File: config.mk
export PLATFORM = asap7
export DESIGN_NAME = ac_motor_gate_driver
export DESIGN_NICKNAME = d
export VERILOG_FILES = /design/src/rtl/ac_motor_gate_driver.sv
export SDC_FILE = /design/constraint.sdc
export NUM_CORES = 1
export LEC_CHECK = 0
export ABC_AREA = 1
export ABC_CLOCK_PERIOD_IN_PS = 401
export BUFFER_PORTS_ARGS = -buffer_cell BUFx4_ASAP7_75t_R
export CAP_MARGIN = 15
export CELL_PAD_IN_SITES_DETAIL_PLACEMENT = 0
export CELL_PAD_IN_SITES_GLOBAL_PLACEMENT = 1
export CORE_ASPECT_RATIO = 1.4
export CORE_MARGIN = 1
export CORE_UTILIZATION = 43
export CORNER = TC
export CTS_BUF_LIST = BUFx4_ASAP7_75t_R
export DETAILED_ROUTE_END_ITERATION = 12
export GPL_TIMING_DRIVEN = 0
export HOLD_SLACK_MARGIN = 6.0
export PLACE_DENSITY_LB_ADDON = 0.3
export SLEW_MARGIN = 20
export SYNTH_ARGS = -nofsm -noshare
export SYNTH_HDL_FRONTEND = slang
export SYNTH_SLANG_ARGS = --single-unit
File: constraint.sdc
# times in ps, capacitances in fF
create_clock -name CLK -period 401 [get_ports CLK]
set_input_delay 40.1 -clock CLK [delete_from_list [all_inputs] [get_ports CLK]]
set_output_delay 40.1 -clock CLK [all_outputs]
set_load 1 [all_outputs]
File: src/rtl/ac_motor_gate_driver.sv
// Six-switch gate driver: decodes the space-vector selection into per-phase targets and
// runs one dead-time FSM per leg so a leg's high and low switches never conduct together.
module ac_motor_gate_driver #(
    parameter int unsigned DEAD_TIME = 100
) (
    input  logic       CLK,
    input  logic       RST,
    input  logic       ENABLE,
    input  logic [2:0] SECTOR_IN,
    input  logic       U_0,
    input  logic       U_1,
    input  logic       U_2,
    input  logic       U_7,
    output logic       GATE_AH,
    output logic       GATE_AL,
    output logic       GATE_BH,
    output logic       GATE_BL,
    output logic       GATE_CH,
    output logic       GATE_CL,
    output logic       FAULT
);

    typedef enum logic [1:0] {
        LEG_OFF  = 2'd0,
        LEG_DEAD = 2'd1,
        LEG_HI   = 2'd2,
        LEG_LO   = 2'd3
    } leg_state_t;

    localparam logic [15:0] DEAD_LAST = 16'(DEAD_TIME - 32'd1);

    // Bit 2 is phase A, bit 0 is phase C; 1 means the high side conducts.
    function automatic logic [2:0] vec_pattern(input logic [2:0] idx);
        case (idx)
            3'd1:    return 3'b100;
            3'd2:    return 3'b110;
            3'd3:    return 3'b010;
            3'd4:    return 3'b011;
            3'd5:    return 3'b001;
            3'd6:    return 3'b101;
            3'd7:    return 3'b111;
            default: return 3'b000;
        endcase
    endfunction

    logic       enable_r;
    logic [2:0] sector_r;
    logic [3:0] u_r;
    logic [2:0] target_r;
    logic       target_valid_r;
    logic       fault_r;
    logic [2:0] gate_h_r;
    logic [2:0] gate_l_r;

    logic       sector_ok_s;
    logic       multi_s;
    logic [2:0] next_sector_s;
    logic       decode_valid_s;
    logic [2:0] decode_pattern_s;
    logic       illegal_s;
    logic [2:0] target_s;
    logic       target_valid_s;
    logic [2:0] leg_target_s;
    logic       force_off_s;

    leg_state_t  leg_state_r [3];
    leg_state_t  leg_next_s  [3];
    logic [15:0] cnt_r       [3];
    logic [15:0] cnt_next_s  [3];

    // Input register stage
    always_ff @(posedge CLK or posedge RST) begin
        if (RST) begin
            enable_r <= 1'b0;
            sector_r <= 3'd0;
            u_r      <= 4'd0;
        end else begin
            enable_r <= ENABLE;
            sector_r <= SECTOR_IN;
            u_r      <= {U_7, U_2, U_1, U_0};
        end
    end

    // Vector decode and illegal-combination detection from the registered inputs
    always_comb begin
        sector_ok_s      = (sector_r != 3'd0) && (sector_r != 3'd7);
        multi_s          = (u_r & (u_r - 4'd1)) != 4'd0;
        next_sector_s    = (sector_r == 3'd6) ? 3'd1 : (sector_r + 3'd1);
        decode_valid_s   = 1'b0;
        decode_pattern_s = 3'b000;
        case (u_r)
            4'b0001: begin
                decode_valid_s   = 1'b1;
                decode_pattern_s = 3'b000;
            end
            4'b1000: begin
                decode_valid_s   = 1'b1;
                decode_pattern_s = 3'b111;
            end
            4'b0010: begin
                if (sector_ok_s) begin
                    decode_valid_s   = 1'b1;
                    decode_pattern_s = vec_pattern(sector_r);
                end else begin
                    decode_valid_s   = 1'b0;
                end
            end
            4'b0100: begin
                if (sector_ok_s) begin
                    decode_valid_s   = 1'b1;
                    decode_pattern_s = vec_pattern(next_sector_s);
                end else begin
                    decode_valid_s   = 1'b0;
                end
            end
            default: begin
                decode_valid_s = 1'b0;
            end
        endcase
        illegal_s      = multi_s | ((u_r[1] | u_r[2]) & ~sector_ok_s);
        target_s       = decode_valid_s ? decode_pattern_s : target_r;
        target_valid_s = decode_valid_s | target_valid_r;
        leg_target_s   = {target_s[0], target_s[1], target_s[2]};
        force_off_s    = ~enable_r | fault_r | illegal_s;
    end

    // Held target and sticky fault
    always_ff @(posedge CLK or posedge RST) begin
        if (RST) begin
            target_r       <= 3'b000;
            target_valid_r <= 1'b0;
            fault_r        <= 1'b0;
        end else begin
            if (decode_valid_s) begin
                target_r       <= decode_pattern_s;
                target_valid_r <= 1'b1;
            end else begin
                target_r       <= target_r;
                target_valid_r <= target_valid_r;
            end
            fault_r <= fault_r | illegal_s;
        end
    end

    // Per-leg next state; a forced off discards any dead-time count in progress
    always_comb begin
        for (int i = 0; i < 3; i++) begin
            leg_next_s[i] = leg_state_r[i];
            cnt_next_s[i] = cnt_r[i];
            if (force_off_s) begin
                leg_next_s[i] = LEG_OFF;
                cnt_next_s[i] = 16'd0;
            end else begin
                case (leg_state_r[i])
                    LEG_OFF: begin
                        if (target_valid_s) begin
                            leg_next_s[i] = LEG_DEAD;
                            cnt_next_s[i] = 16'd0;
                        end else begin
                            leg_next_s[i] = LEG_OFF;
                        end
                    end
                    LEG_DEAD: begin
                        if (cnt_r[i] == DEAD_LAST) begin
                            leg_next_s[i] = leg_target_s[i] ? LEG_HI : LEG_LO;
                            cnt_next_s[i] = 16'd0;
                        end else begin
                            cnt_next_s[i] = cnt_r[i] + 16'd1;
                        end
                    end
                    LEG_HI: begin
                        if (!leg_target_s[i]) begin
                            leg_next_s[i] = LEG_DEAD;
                            cnt_next_s[i] = 16'd0;
                        end else begin
                            leg_next_s[i] = LEG_HI;
                        end
                    end
                    LEG_LO: begin
                        if (leg_target_s[i]) begin
                            leg_next_s[i] = LEG_DEAD;
                            cnt_next_s[i] = 16'd0;
                        end else begin
                            leg_next_s[i] = LEG_LO;
                        end
                    end
                    default: begin
                        leg_next_s[i] = LEG_OFF;
                        cnt_next_s[i] = 16'd0;
                    end
                endcase
            end
        end
    end

    // Leg state, dead counters and gate registers decoded from the next state
    always_ff @(posedge CLK or posedge RST) begin
        if (RST) begin
            for (int i = 0; i < 3; i++) begin
                leg_state_r[i] <= LEG_OFF;
                cnt_r[i]       <= 16'd0;
            end
            gate_h_r <= 3'b000;
            gate_l_r <= 3'b000;
        end else begin
            for (int i = 0; i < 3; i++) begin
                leg_state_r[i] <= leg_next_s[i];
                cnt_r[i]       <= cnt_next_s[i];
                gate_h_r[i]    <= (leg_next_s[i] == LEG_HI);
                gate_l_r[i]    <= (leg_next_s[i] == LEG_LO);
            end
        end
    end

    assign GATE_AH = gate_h_r[0];
    assign GATE_AL = gate_l_r[0];
    assign GATE_BH = gate_h_r[1];
    assign GATE_BL = gate_l_r[1];
    assign GATE_CH = gate_h_r[2];
    assign GATE_CL = gate_l_r[2];
    assign FAULT   = fault_r;

endmodule

File: asap7_excerpts/config.mk
# Some lines of asap7/config.mk
# A value set with ?= is a default, which the design's own settings replace.
export DONT_USE_CELLS          = *x1p*_ASAP7* *xp*_ASAP7*
export DONT_USE_CELLS          += SDF* ICG*
export IO_PLACER_H             ?= M4
export IO_PLACER_V             ?= M5
export MIN_ROUTING_LAYER       ?= M2
export MIN_CLK_ROUTING_LAYER   ?= M4
export MAX_ROUTING_LAYER       ?= M7
File: asap7_excerpts/tech.lef
# Some lines of asap7/lef/asap7_tech_1x_201209.lef
LAYER M2
  TYPE ROUTING ;
  DIRECTION HORIZONTAL ;
  WIDTH 0.018 ;
  PITCH 0.045 0.036 ;
END M2
LAYER M3
  TYPE ROUTING ;
  DIRECTION VERTICAL ;
  PITCH 0.036 ;
  WIDTH 0.018 ;
END M3
LAYER M4
  TYPE ROUTING ;
  DIRECTION HORIZONTAL ;
  PITCH 0.048 ;
  WIDTH 0.024 ;
END M4
LAYER M5
  TYPE ROUTING ;
  DIRECTION VERTICAL ;
  PITCH 0.048 ;
  WIDTH 0.024 ;
END M5
LAYER M6
  TYPE ROUTING ;
  DIRECTION HORIZONTAL ;
  PITCH 0.064 ;
  WIDTH 0.032 ;
END M6
LAYER M7
  TYPE ROUTING ;
  DIRECTION VERTICAL ;
  PITCH 0.064 ;
  WIDTH 0.032 ;
  TYPE ROUTING ;
  DIRECTION VERTICAL ;
END M7
# Some lines of asap7/lef/asap7sc7p5t_28_R_1x_220121a.lef
SITE asap7sc7p5t
  CLASS CORE ;
  SIZE 0.054 BY 0.270 ;
END asap7sc7p5t
File: asap7_excerpts/setRC.tcl
# Some lines of asap7/setRC.tcl
# kohm/um and fF/um, for estimates until the routed wires are extracted.
set_layer_rc -layer M2 -resistance 4.62311E-02 -capacitance 1.84542E-01
set_layer_rc -layer M3 -resistance 3.63251E-02 -capacitance 1.53955E-01
set_layer_rc -layer M4 -resistance 2.03083E-02 -capacitance 1.89434E-01
set_layer_rc -layer M5 -resistance 1.93005E-02 -capacitance 1.71593E-01
set_layer_rc -layer M6 -resistance 1.18619E-02 -capacitance 1.76146E-01
set_layer_rc -layer M7 -resistance 1.25311E-02 -capacitance 1.47030E-01
set_wire_rc -signal -resistance 3.23151E-02 -capacitance 1.73323E-01
set_wire_rc -clock -resistance 5.13971E-02 -capacitance 1.44549E-01
File: asap7_excerpts/cells.lib
/* Parts of the Liberty data used for synthesis and timing (excerpt, values as in the source). It
   holds, for a selection of cell families, the type with the most instances after synthesis of the
   first run. Some cells of the worst setup path after layout of the first run are included. Delay
   tables are given for some arcs of that path. All files have the units and conditions of the
   first. Other cells, attributes and tables are omitted. */
/* asap7/lib/NLDM/asap7sc7p5t_INVBUF_RVT_TT_nldm_220122.lib.gz */
library (asap7sc7p5t_INVBUF_RVT_TT_nldm_211120) {
  delay_model : table_lookup;
  capacitive_load_unit (1,ff);
  leakage_power_unit : "1pW";
  time_unit : "1ps";
  voltage_unit : "1V";
  nom_temperature : 25;
  nom_voltage : 0.7;
  operating_conditions (PVT_0P7V_25C) {
    process : 1;
    temperature : 25;
    voltage : 0.7;
  }
  lu_table_template (delay_template_7x7_x1) {
    variable_1 : input_net_transition;
    variable_2 : total_output_net_capacitance;
  }
  cell (INVx2_ASAP7_75t_R) {
    area : 0.05832;
    pin (Y) {
      direction : output;
      function : "!A";
      timing () {
        related_pin : "A";
        timing_sense : negative_unate;
        timing_type : combinational;
        cell_fall (delay_template_7x7_x1) {
          index_1 ("5, 10, 20, 40, 80, 160, 320");
          index_2 ("1.44, 2.88, 5.76, 11.52, 23.04, 46.08, 92.16");
          values ( \
            "5.72438, 8.12161, 12.8499, 22.1735, 40.862, 78.2716, 153.012", \
            "7.30973, 9.83937, 14.5092, 23.8839, 42.5137, 79.938, 154.639", \
            "9.59509, 12.9774, 18.1067, 27.4291, 46.1422, 83.5147, 158.124", \
            "12.5998, 17.2747, 24.2315, 34.7631, 53.3924, 90.5851, 165.239", \
            "16.4394, 22.9061, 32.6405, 46.77, 67.9027, 104.956, 179.416", \
            "21.1929, 30.1373, 43.4081, 62.7872, 91.71, 134.283, 208.809", \
            "26.7563, 38.9331, 57.5861, 84.5454, 124.127, 182.486, 267.653" \
          );
        }
      }
    }
    pin (A) {
      direction : input;
      capacitance : 1.19281;
      rise_capacitance : 1.19281;
      fall_capacitance : 1.19161;
    }
  }
}
/* asap7/lib/NLDM/asap7sc7p5t_OA_RVT_TT_nldm_211120.lib.gz */
library (asap7sc7p5t_OA_RVT_TT_nldm_211120) {
  cell (OAI21x1_ASAP7_75t_R) {
    area : 0.11664;
    leakage_power () {
      value : 140.085;
    }
    pin (Y) {
      direction : output;
      function : "(!A1 * !A2) + (!B)";
    }
    pin (A1) {
      direction : input;
      capacitance : 1.1124;
      rise_capacitance : 1.1124;
      fall_capacitance : 1.09705;
    }
    pin (A2) {
      direction : input;
      capacitance : 0.952497;
      rise_capacitance : 0.952497;
      fall_capacitance : 0.952422;
    }
    pin (B) {
      direction : input;
      capacitance : 1.25069;
      rise_capacitance : 1.24855;
      fall_capacitance : 1.25069;
    }
  }
}
/* asap7/lib/NLDM/asap7sc7p5t_SEQ_RVT_TT_nldm_220123.lib */
library (asap7sc7p5t_SEQ_RVT_TT_nldm_220123) {
  lu_table_template (delay_template_7x7) {
    variable_1 : input_net_transition;
    variable_2 : total_output_net_capacitance;
  }
  cell (DFFASRHQNx1_ASAP7_75t_R) {
    area : 0.37908;
    leakage_power () {
      value : 288.555;
    }
    pin (QN) {
      direction : output;
      function : "IQN";
      timing () {
        related_pin : "CLK";
        timing_sense : non_unate;
        timing_type : rising_edge;
        cell_fall (delay_template_7x7) {
          index_1 ("5, 10, 20, 40, 80, 160, 320");
          index_2 ("0.72, 1.44, 2.88, 5.76, 11.52, 23.04, 46.08");
          values ( \
            "52.3163, 58.133, 67.2161, 80.6453, 102.26, 141.037, 216.121", \
            "54.0278, 59.8579, 68.9454, 82.3745, 103.994, 142.767, 217.848", \
            "57.3852, 63.2169, 72.3062, 85.7377, 107.359, 146.133, 221.215", \
            "63.0432, 68.8819, 77.9739, 91.4094, 113.046, 151.79, 226.828", \
            "71.2421, 77.1001, 86.1947, 99.6339, 121.274, 160.028, 235.072", \
            "82.509, 88.3227, 97.4044, 110.844, 132.466, 171.227, 246.26", \
            "97.6352, 103.419, 112.47, 125.896, 147.549, 186.348, 261.403" \
          );
        }
      }
    }
    pin (CLK) {
      direction : input;
      capacitance : 0.462899;
      rise_capacitance : 0.462899;
      fall_capacitance : 0.461096;
    }
    pin (D) {
      direction : input;
      capacitance : 0.561679;
      rise_capacitance : 0.561679;
      fall_capacitance : 0.558755;
    }
    pin (RESETN) {
      direction : input;
      capacitance : 0.73979;
      rise_capacitance : 0.73979;
      fall_capacitance : 0.737324;
    }
    pin (SETN) {
      direction : input;
      capacitance : 1.07945;
      rise_capacitance : 1.07724;
      fall_capacitance : 1.07945;
    }
    ff (IQN,IQNN) {
      clear : "!SETN";
      clocked_on : "CLK";
      next_state : "!D";
      preset : "!RESETN";
    }
  }
}
/* asap7/lib/NLDM/asap7sc7p5t_SIMPLE_RVT_TT_nldm_211120.lib.gz */
library (asap7sc7p5t_SIMPLE_RVT_TT_nldm_211120) {
  cell (NAND2x1_ASAP7_75t_R) {
    area : 0.08748;
    leakage_power () {
      value : 91.2355;
    }
    pin (Y) {
      direction : output;
      function : "(!A) + (!B)";
    }
    pin (A) {
      direction : input;
      capacitance : 0.990183;
      rise_capacitance : 0.990183;
      fall_capacitance : 0.953971;
    }
    pin (B) {
      direction : input;
      capacitance : 0.990331;
      rise_capacitance : 0.988843;
      fall_capacitance : 0.990331;
    }
  }
}
; ---- Word-level counts from Yosys, hierarchy flattened
; Cells that the tools add are included.
[totals]
regBits = 73
word_cells = 130
[classes]
add_sub_neg = 5
eq_ne = 46
mux = 44
n_bitwise = 10
reduce_logical = 11
[op_table]
columns = op, count
row1 = 16-bit 2-to-1 mux, 13
row2 = 16-bit case mux with 4 select lines, 3
row3 = 16-bit by 1-bit adder with 16-bit output (second input constant), 3
row4 = 16-bit by 7-bit equality test with 1-bit output (second input constant), 3
row5 = 3-bit case mux with 7 select lines, 2
row6 = 3-bit != test (second input constant), 10
row7 = 2-bit equality test (second input constant), 12
row8 = 3-bit equality test (second input constant), 8
row9 = 2-bit 2-to-1 mux, 12
row10 = 2-bit case mux with 4 select lines, 3
row11 = 3-bit by 2-bit equality test with 1-bit output (second input constant), 4
row12 = 3-bit 2-to-1 mux, 4
row13 = 3-bit case mux with 3 select lines, 1
row14 = 3-bit AND reduction, 3
row15 = 2-bit by 1-bit equality test with 1-bit output (second input constant), 3
row16 = 3-bit by 1-bit equality test with 1-bit output (second input constant), 2
row17 = 2-bit logical NOT, 3
row18 = 1-bit OR, 6
row19 = 1-bit 2-to-1 mux, 5
row20 = 4-bit AND, 1
row21 = 4-bit by 1-bit equality test with 1-bit output (second input constant), 1
row22 = 4-bit by 2-bit equality test with 1-bit output (second input constant), 1
row23 = 4-bit by 3-bit equality test with 1-bit output (second input constant), 1
row24 = 4-bit equality test (second input constant), 1
row25 = 9 further kinds, 11

; ---- Longest topological paths before layout
; Gate-level depths: netlist of the first run.
[depth]
ltp_word = 12
ltp_mapped = 13
mapped_depth_nobuf = 12

; ---- Least setup slack after synthesis of the first run
; Ideal clock, no wire load.
[synth_timing]
path_kind = reg2reg
from = register u_r[2]
to = register cnt_r[29] in the netlist's numbering
setup_time_ps = 28.3
arrival_time_ps = 316.8
required_time_ps = 372.7
path_slack_ps = 55.9
stages_incl_launch_ff = 13
n_path_buf = 1
synth_period_minus_slack_ps = 345.1
path_cell_list = DFFASRHQNx1 > INVx3 > NOR2x1 > NAND2x2 > NAND2x1 > AOI21x1 > AOI21x1 > NAND2x2 > INVx2 > OAI21x1 > NAND2x2 > BUFx12f > OAI21x1
[synth_between]
elab_chain_cells = 7
[synth_rtl]
columns = item, line
row1 = from (decl), 48  ; logic [3:0] u_r;
row2 = from (signal assigned), 80  ; u_r <= {U_7, U_2, U_1, U_0};
row3 = 4-bit by 1-bit subtractor with 4-bit output, 87  ; multi_s = (u_r & (u_r - 4'd1)) != 4'd0;
row4 = 4-bit AND, 87
row5 = 4-bit nonzero test, 87
row6 = 1-bit OR, 120  ; illegal_s = multi_s | ((u_r[1] | u_r[2]) & ~sector_ok_s);
row7 = 1-bit OR, 124  ; force_off_s = ~enable_r | fault_r | illegal_s;
row8 = 3-bit != test (no source line), n/a
row9 = 3-bit AND reduction (no source line), n/a
row10 = "to (signal, indexed assignment)", 208  ; cnt_r[i] <= cnt_next_s[i];
row11 = to (decl), 68  ; logic [15:0] cnt_r [3];
; Several ways; a longest one is shown, not always the timed one.
; A chain may end at the register's enable or synchronous reset.

; ---- Final worst setup path of the first run
[layout_timing]
from = register u_r[2]
to = register cnt_r[31] in the netlist's numbering
; The elaborated chain is that of the path after synthesis.

; ---- The excerpt's cells in the synthesized netlist of the first run
[synth_cell_usage]
columns = cell_type, count, total_area_um2
row1 = OAI21x1, 76, 8.865
row2 = DFFASRHQNx1, 73, 27.673
row3 = NAND2x1, 72, 6.299
row4 = INVx2, 7, 0.408
row5 = types not in the excerpt (26), 293, 28.489
row6 = total, 521, 71.734

; ---- Worst setup path after layout of the first run, arc by arc
; Loads are pin plus wire capacitance. Wire resistance can move a delay away from a plain table lookup.
[layout_launch]
path_kind = reg2reg
launch_clk_at_ps = 62.0
[layout_arcs]
columns = cell_type, pins, edges, wire_delay_in_ps, input_transition_ps, fanout, load_cap_fF, cell_delay_ps, t_out_ps
row1 = DFFASRHQNx1, CLK->QN, rise->fall, 0.0, 22.3, 5, 5.46, 84.8, 146.8
row2 = INVx3, A->Y, fall->rise, 0.2, 56.3, 3, 2.98, 19.7, 166.7
row3 = NOR2x1, B->Y, rise->fall, 0.2, 22.6, 1, 2.06, 17.7, 184.5
row4 = NAND2x2, B->Y, fall->rise, 0.1, 30.6, 4, 4.34, 23.1, 207.7
row5 = NAND2x1, A->Y, rise->fall, 0.4, 28.2, 1, 1.20, 13.5, 221.6
row6 = AOI21x1, B->Y, fall->rise, 0.1, 14.4, 4, 5.72, 32.4, 254.2
row7 = AOI21x1, A2->Y, rise->fall, 1.0, 57.4, 3, 4.24, 28.8, 284.0
row8 = NAND2x2, B->Y, fall->rise, 0.5, 38.5, 3, 3.59, 24.0, 308.5
row9 = INVx2, A->Y, rise->fall, 0.1, 26.8, 1, 0.99, 9.4, 317.9
row10 = OAI21x1, A2->Y, fall->rise, 0.1, 9.5, 2, 3.24, 21.3, 339.4
row11 = NAND2x2, B->Y, rise->fall, 0.3, 36.4, 6, 8.50, 25.9, 365.5
row12 = BUFx12f, A->Y, fall->fall, 1.5, 37.3, 10, 11.87, 28.6, 395.7
row13 = OAI21x1, A2->Y, fall->rise, 2.1, 15.3, 1, 0.78, 13.2, 411.0
[layout_path_end]
arrival_time_ps = 411.0
required_time_ps = 444.4
path_slack_ps = 33.4

==> results of run 1 <==
## stage by stage
stage,area (µm²),std cells,setup slack (ps)
finish,82.9,753,33.4
global route,82.9,753,18.1
CTS,82.9,753,31.5
detailed placement,80.5,723,30.5
global placement,79.8,721,32.9
floorplan,74.9,593,55.9
## layer usage
metal,share of wire,vias up,GRT usage
M1,-,1816,-
M2,0.38,2490,0.133
M3,0.56,87,0.139
M4,0.040,20,0.0133
M5,0.019,0,0.0175
M6,0,0,0
M7,0,-,0
## path summary, 6_finish.rpt
kind	slack, ps	to	from
max	33	cnt_r[31]	u_r[2]
min	9	cnt_r[8]	RST
max reg2reg	33	cnt_r[31]	u_r[2]
min reg2reg	56	cnt_r[6]	cnt_r[6]
max in group asynchronous	295	cnt_r[34]	RST
min in group CLK	18	sector_r[1]	SECTOR_IN[1]
## report_power, final
group	internal, mW	switching [mW]
Sequential	0.129	0.00351
Clock	0.0504	0.0696
Combinational	0.0159	0.0314
## tightest hold or removal path: cells and delay by family
| family | cells | cell delay [ps] |
|---|---|---|
| buffers and inverters | 3 | 66 |
## logic make-up (layout without fill, tap and decap cells)
| group | count (synthesis) | after routing |
|---|---|---|
| and+or+nand+nor | 224 | 224 |
| AOI/OAI and AO/OA | 106 | 106 |
| buffers and inverters | 89 | 137 |
| DFF | 73 | 73 |
| xor gates and xnor gates | 28 | 28 |
| other | 1 | 73 |
## synth_stat cells
| library cell | instances | share of area |
|---|---|---|
| BUFx2 | 3 | 0.0030 |
| INVx3 | 3 | 0.0030 |
| DFFASRHQNx1 | 73 | 0.39 |
| XOR2x2 | 26 | 0.058 |
| NAND2x1 | 72 | 0.088 |
| TIEHIx1 | 1 | 0.00061 |
| OR3x1 | 2 | 0.0024 |
| INVx2 | 7 | 0.0057 |
| AND2x2 | 14 | 0.017 |
| NAND3x1 | 10 | 0.022 |
| AND2x4 | 3 | 0.0061 |
| OA21x2 | 3 | 0.0043 |
| NOR2x2 | 3 | 0.0061 |
| BUFx12f | 2 | 0.0073 |
| NAND2x2 | 7 | 0.014 |
| NOR2x1 | 68 | 0.083 |
| OAI22x1 | 1 | 0.0020 |
| NOR3x1 | 10 | 0.022 |
| INVx1 | 67 | 0.041 |
| XNOR2x2 | 2 | 0.0045 |
| BUFx3 | 1 | 0.0012 |
| BUFx6f | 3 | 0.0061 |
| AOI22x1 | 1 | 0.0020 |
| AO21x1 | 2 | 0.0024 |
| BUFx4f | 3 | 0.0049 |
| OR4x1 | 4 | 0.0057 |
| AND4x1 | 11 | 0.016 |
| OAI21x1 | 76 | 0.12 |
| AND3x1 | 20 | 0.024 |
| AOI21x1 | 23 | 0.037 |
## sequential cells by signal, indices dropped and copies added (netlist names)
name            count
cnt_r              48
leg_state_r         6
u_r                 4
gate_h_r            3
gate_l_r            3
sector_r            3
target_r            3
FAULT               1
enable_r            1
target_valid_r      1
## area by class of cell
| class | count | area [µm²] | share of cell area |
|---|---|---|---|
| repair buffers | 35 | 3.51 | 0.0424 |
| plain buffers | 12 | 1.62 | 0.0195 |
| flip-flops and latches | 73 | 27.7 | 0.334 |
| tie cells | 73 | 3.19 | 0.0385 |
| clock inverters | 2 | 0.117 | 0.00141 |
| inverters | 77 | 3.59 | 0.0432 |
| well taps | 112 | 3.27 | 0.0394 |
| clock buffers | 11 | 1.12 | 0.0135 |
| multi-input cells | 358 | 38.8 | 0.468 |
==> flow_summary.json, run 1 <==
{
  "m3_length_um": 599,
  "leakage_nw": 61.4,
  "yosys_warnings": 1,
  "critical_path_class": "register to register",
  "first_pass_iters": 2,
  "layout_common_cells": "OAI21x1, DFFASRHQNx1, TIEHIx1, NAND2x1, NOR2x1",
  "relSlewSlack": 0.750,
  "arrival_ps": 411,
  "required_ps": 444,
  "routed_wirelength_mm": 1.08,
  "clk_pin_slew_ps": 22,
  "ant_nets": 0,
  "setup_tns_ps": 0,
  "netlist-cell-type-count": 30,
  "maxSlewViolCount": 0,
  "syn2layout_area_growth_pct": 15.6,
  "critPathMaxStageDelay_ps": 85,
  "fin_util": 0.505,
  "ys_ff_latch": 73,
  "portBuffers": 16,
  "cp_max_fo": 10,
  "fill_cells": 899,
  "cp_common_cell": "NAND2x2",
  "dp.final_hpwl_um": 838,
  "hold_buffers": 17,
  "wl_m2_um": 413,
  "routed-wl-m4_um": 43,
  "antenna_cells": 0,
  "fin_nets": 649,
  "cts_setup_buffers": 0,
  "clock_latency_ps": 62,
  "period_share": 0.917,
  "worstSetupEndpointType": "register",
  "fin_crit_ps": 368,
  "via_per_inst": 5.86,
  "min_path_type": "input pin to asynchronous set/reset pin",
  "synthSimpleGateAreaFrac": 0.307,
  "fp.dieW_um": 12.9,
  "gp_congestion": 0.523,
  "grt_overflow": 0,
  "path_cells": "INVx3 -> NOR2x1 -> NAND2x2 -> NAND2x1 -> AOI21x1 -> AOI21x1 -> NAND2x2 -> INVx2 -> OAI21x1 -> NAND2x2 -> BUFx12f -> OAI21x1",
  "htree_levels": 3,
  "start_util": 0.437,
  "clock-sinks": 73,
  "start_kind": "register",
  "setup_viol": 0,
  "clock_path_buffers": 2,
  "totalPowerFinal_uw": 300,
  "tritoncts": "done",
  "layout.cells.most_common": "OAI21x1",
  "max-cap-violations": 0,
  "drive_gt1_frac": 0.201,
  "die-area_um2": 223,
  "worstRegToRegCells": 12,
  "grt_pass1_wl_mm": 1.87,
  "path_buf_inv": 3,
  "crit_family": "simple AND/OR/NAND/NOR gates",
  "grt_pass1_vias": 4300,
  "cts_buffers": 9,
  "crit_slowest_cell": "DFFASRHQNx1",
  "vdd_drop_max_mv": 1.50,
  "vias": 4413,
  "skew_ps": 4.35,
  "rows": 56,
  "syn_area_um2": 71.7,
  "synth_comb_area_leader": "simple AND/OR/NAND/NOR gates",
  "cp_num_cells": 12,
  "tightest_slew_ps": 80.1,
  "synth_xor_xnor_area_share": 0.0626,
  "clockRootBuffer": "BUFx4",
  "boundaryPins": 17,
  "routedWlPerCell_um": 1.43,
  "synth_fa_ha_area_frac": 0,
  "whs_ps": 9.15,
  "hold_violations": 0,
  "synthCells": 521,
  "grt_max_degree": 28,
  "chipHeight_um": 17.3,
  "drc": 0,
  "rsz0062_at_grt": "false",
  "status": "complete, no violations",
  "core-area_um2": 164,
  "drtIter0Drc": 120,
  "syn_avg_cell_area_um2": 0.138,
  "power_density_mw_per_mm2": 3620,
  "cts-resized-gates": 0,
  "synth-compound-area-share": 0.172,
  "yosysSeqAreaShare": 0.386,
  "grt_util_all_layers": 0.0625,
  "max_freq_ghz": 2.72
}
Power figures use the tool's default switching activity.
==> inputs of run 2 (changes only) <==
BUFFER_PORTS_ARGS = -buffer_cell BUFx2_ASAP7_75t_R   (was -buffer_cell BUFx4_ASAP7_75t_R)
==> flow_summary.json, run 2 (synthesis gave the netlist of run 1 again) <==
{
  "power_density_mw_per_mm2": 3740,
  "die-area_um2": 223,
  "fin_nets": 659,
  "routed_wirelength_mm": 1.10,
  "maxSlewViolCount": 0,
  "boundaryPins": 17,
  "crit_slowest_cell": "DFFASRHQNx1",
  "placed_area_um2": 80.0,
  "path_cells": "INVx3 -> NOR2x1 -> NAND2x2 -> NAND2x1 -> AOI21x1 -> AOI21x1 -> NAND2x2 -> INVx2 -> OAI21x1 -> NAND2x2 -> BUFx12f -> OAI21x1",
  "grt_util_all_layers": 0.0642,
  "fp.dieW_um": 12.9,
  "status": "complete, no violations",
  "setup_tns_ps": 0,
  "fin_crit_ps": 367,
  "largest_reg_flops": 48,
  "rows": 56,
  "hold_violations": 0,
  "cp_max_fo": 10,
  "cp_common_cell": "NAND2x2",
  "wl_m2_um": 417,
  "max_freq_ghz": 2.72,
  "vdd_drop_max_mv": 1.45,
  "min_path_type": "input pin to register",
  "cts_setup_buffers": 0,
  "ant_nets": 0,
  "core-area_um2": 164,
  "vias": 4450,
  "layout_common_cells": "OAI21x1, DFFASRHQNx1, TIEHIx1, NAND2x1, NOR2x1",
  "skew_ps": 5.53,
  "relSlewSlack": 0.746,
  "drive_gt1_frac": 0.217,
  "fill_cells": 882,
  "period_share": 0.916,
  "antenna_cells": 0,
  "routed-wl-m4_um": 45,
  "clock-sinks": 73,
  "grt_pass1_vias": 4437,
  "clock_path_buffers": 2,
  "clock_latency_ps": 65,
  "largestRegisters": "cnt_r (48), leg_state_r (6), u_r (4)",
  "clk_pin_slew_ps": 25,
  "critPathMaxStageDelay_ps": 86,
  "max-cap-violations": 0,
  "syn2layout_area_growth_pct": 16.3,
  "routedWlPerCell_um": 1.43,
  "gp_congestion": 0.521,
  "totalPowerFinal_uw": 312,
  "top_register": "cnt_r",
  "rsz0062_at_grt": "false",
  "setup_viol": 0,
  "tightest_slew_ps": 81.3,
  "htree_levels": 3,
  "start_kind": "register",
  "drc": 0,
  "drtIter0Drc": 43,
  "first_pass_iters": 3,
  "cts_buffers": 9,
  "portBuffers": 16,
  "worstSetupEndpointType": "register",
  "via_per_inst": 5.81,
  "grt_pass1_wl_mm": 1.93,
  "start_util": 0.437,
  "m3_length_um": 613,
  "grt_overflow": 0,
  "tritoncts": "done",
  "clockRootBuffer": "BUFx4",
  "leakage_nw": 61.2,
  "arrival_ps": 412,
  "layout.cells.most_common": "OAI21x1",
  "dp.final_hpwl_um": 831,
  "chipHeight_um": 17.3,
  "critical_path_class": "register to register",
  "required_ps": 446,
  "grt_max_degree": 37,
  "design_area_um2": 83.4
}
run 2: worst paths after layout:
kind | from | to | slack, ps | cells past startpoint
max | u_r[2] | cnt_r[28] | 34 | 12
min | SECTOR_IN[1] | sector_r[1] | 25 | 4
max reg2reg | u_r[2] | cnt_r[28] | 34 | 12
min reg2reg | cnt_r[38] | cnt_r[38] | 56 | 1
max in group asynchronous | RST | enable_r | 280 | 7
min in group asynchronous | RST | cnt_r[8] | 26 | 5
run 2: final cells by class:
class	count	area (µm²)	area share
clock inverter	7	0.569	0.00681
multi-input combinational	358	38.8	0.465
buffer	12	1.62	0.0194
timing repair buffer	45	3.78	0.0453
tap	112	3.27	0.0391
clock buffer	9	0.919	0.0110
tie	73	3.19	0.0383
inverter	77	3.59	0.0430
sequential	73	27.7	0.332
run 2: timing repair:
| item | in CTS | in global routing |
|---|---|---|
| resized for setup | 0 | 0 |
| hold buffers | 23 | 4 |
| hold endpoints to repair | 19 | 6 |
| setup endpoints to repair | 0 | 0 |
run 2: worst max-delay path: cells and delay by family, from the launching register on:
| kind | cells | cell delay [ps] |
|---|---|---|
| buf+inv | 3 | 57 |
| flops | 1 | 86 |
| simple gates | 5 | 104 |
| compound gates | 4 | 96 |
run 2: metrics by stage:
| step | cells | setup WS [ps] | util | hold WS, ps |
|---|---|---|---|---|
| CTS | 762 | 31.0 | 0.507 | 6.02 |
| finish | 766 | 33.9 | 0.508 | 24.7 |
| global route | 766 | 16.5 | 0.508 | 20.3 |
| floorplan | 593 | 55.9 | - | 29.7 |
| global placement | 721 | 33.0 | 0.483 | 45.5 |
| detailed placement | 723 | 30.2 | 0.487 | 45.6 |
run 2: layer usage:
layer / vias up / track usage / part of all wire
M1: 1839 / - / -
M6: 0 / 0 / 0
M2: 2499 / 0.136 / 0.38
M3: 94 / 0.142 / 0.56
M7: - / 0 / 0
M5: 0 / 0.0169 / 0.019
M4: 18 / 0.0153 / 0.041
run 2: power breakdown:
part | internal [mW] | switching [mW]
clock network | 0.0480 | 0.0840
logic | 0.0163 | 0.0316
registers | 0.129 | 0.00350
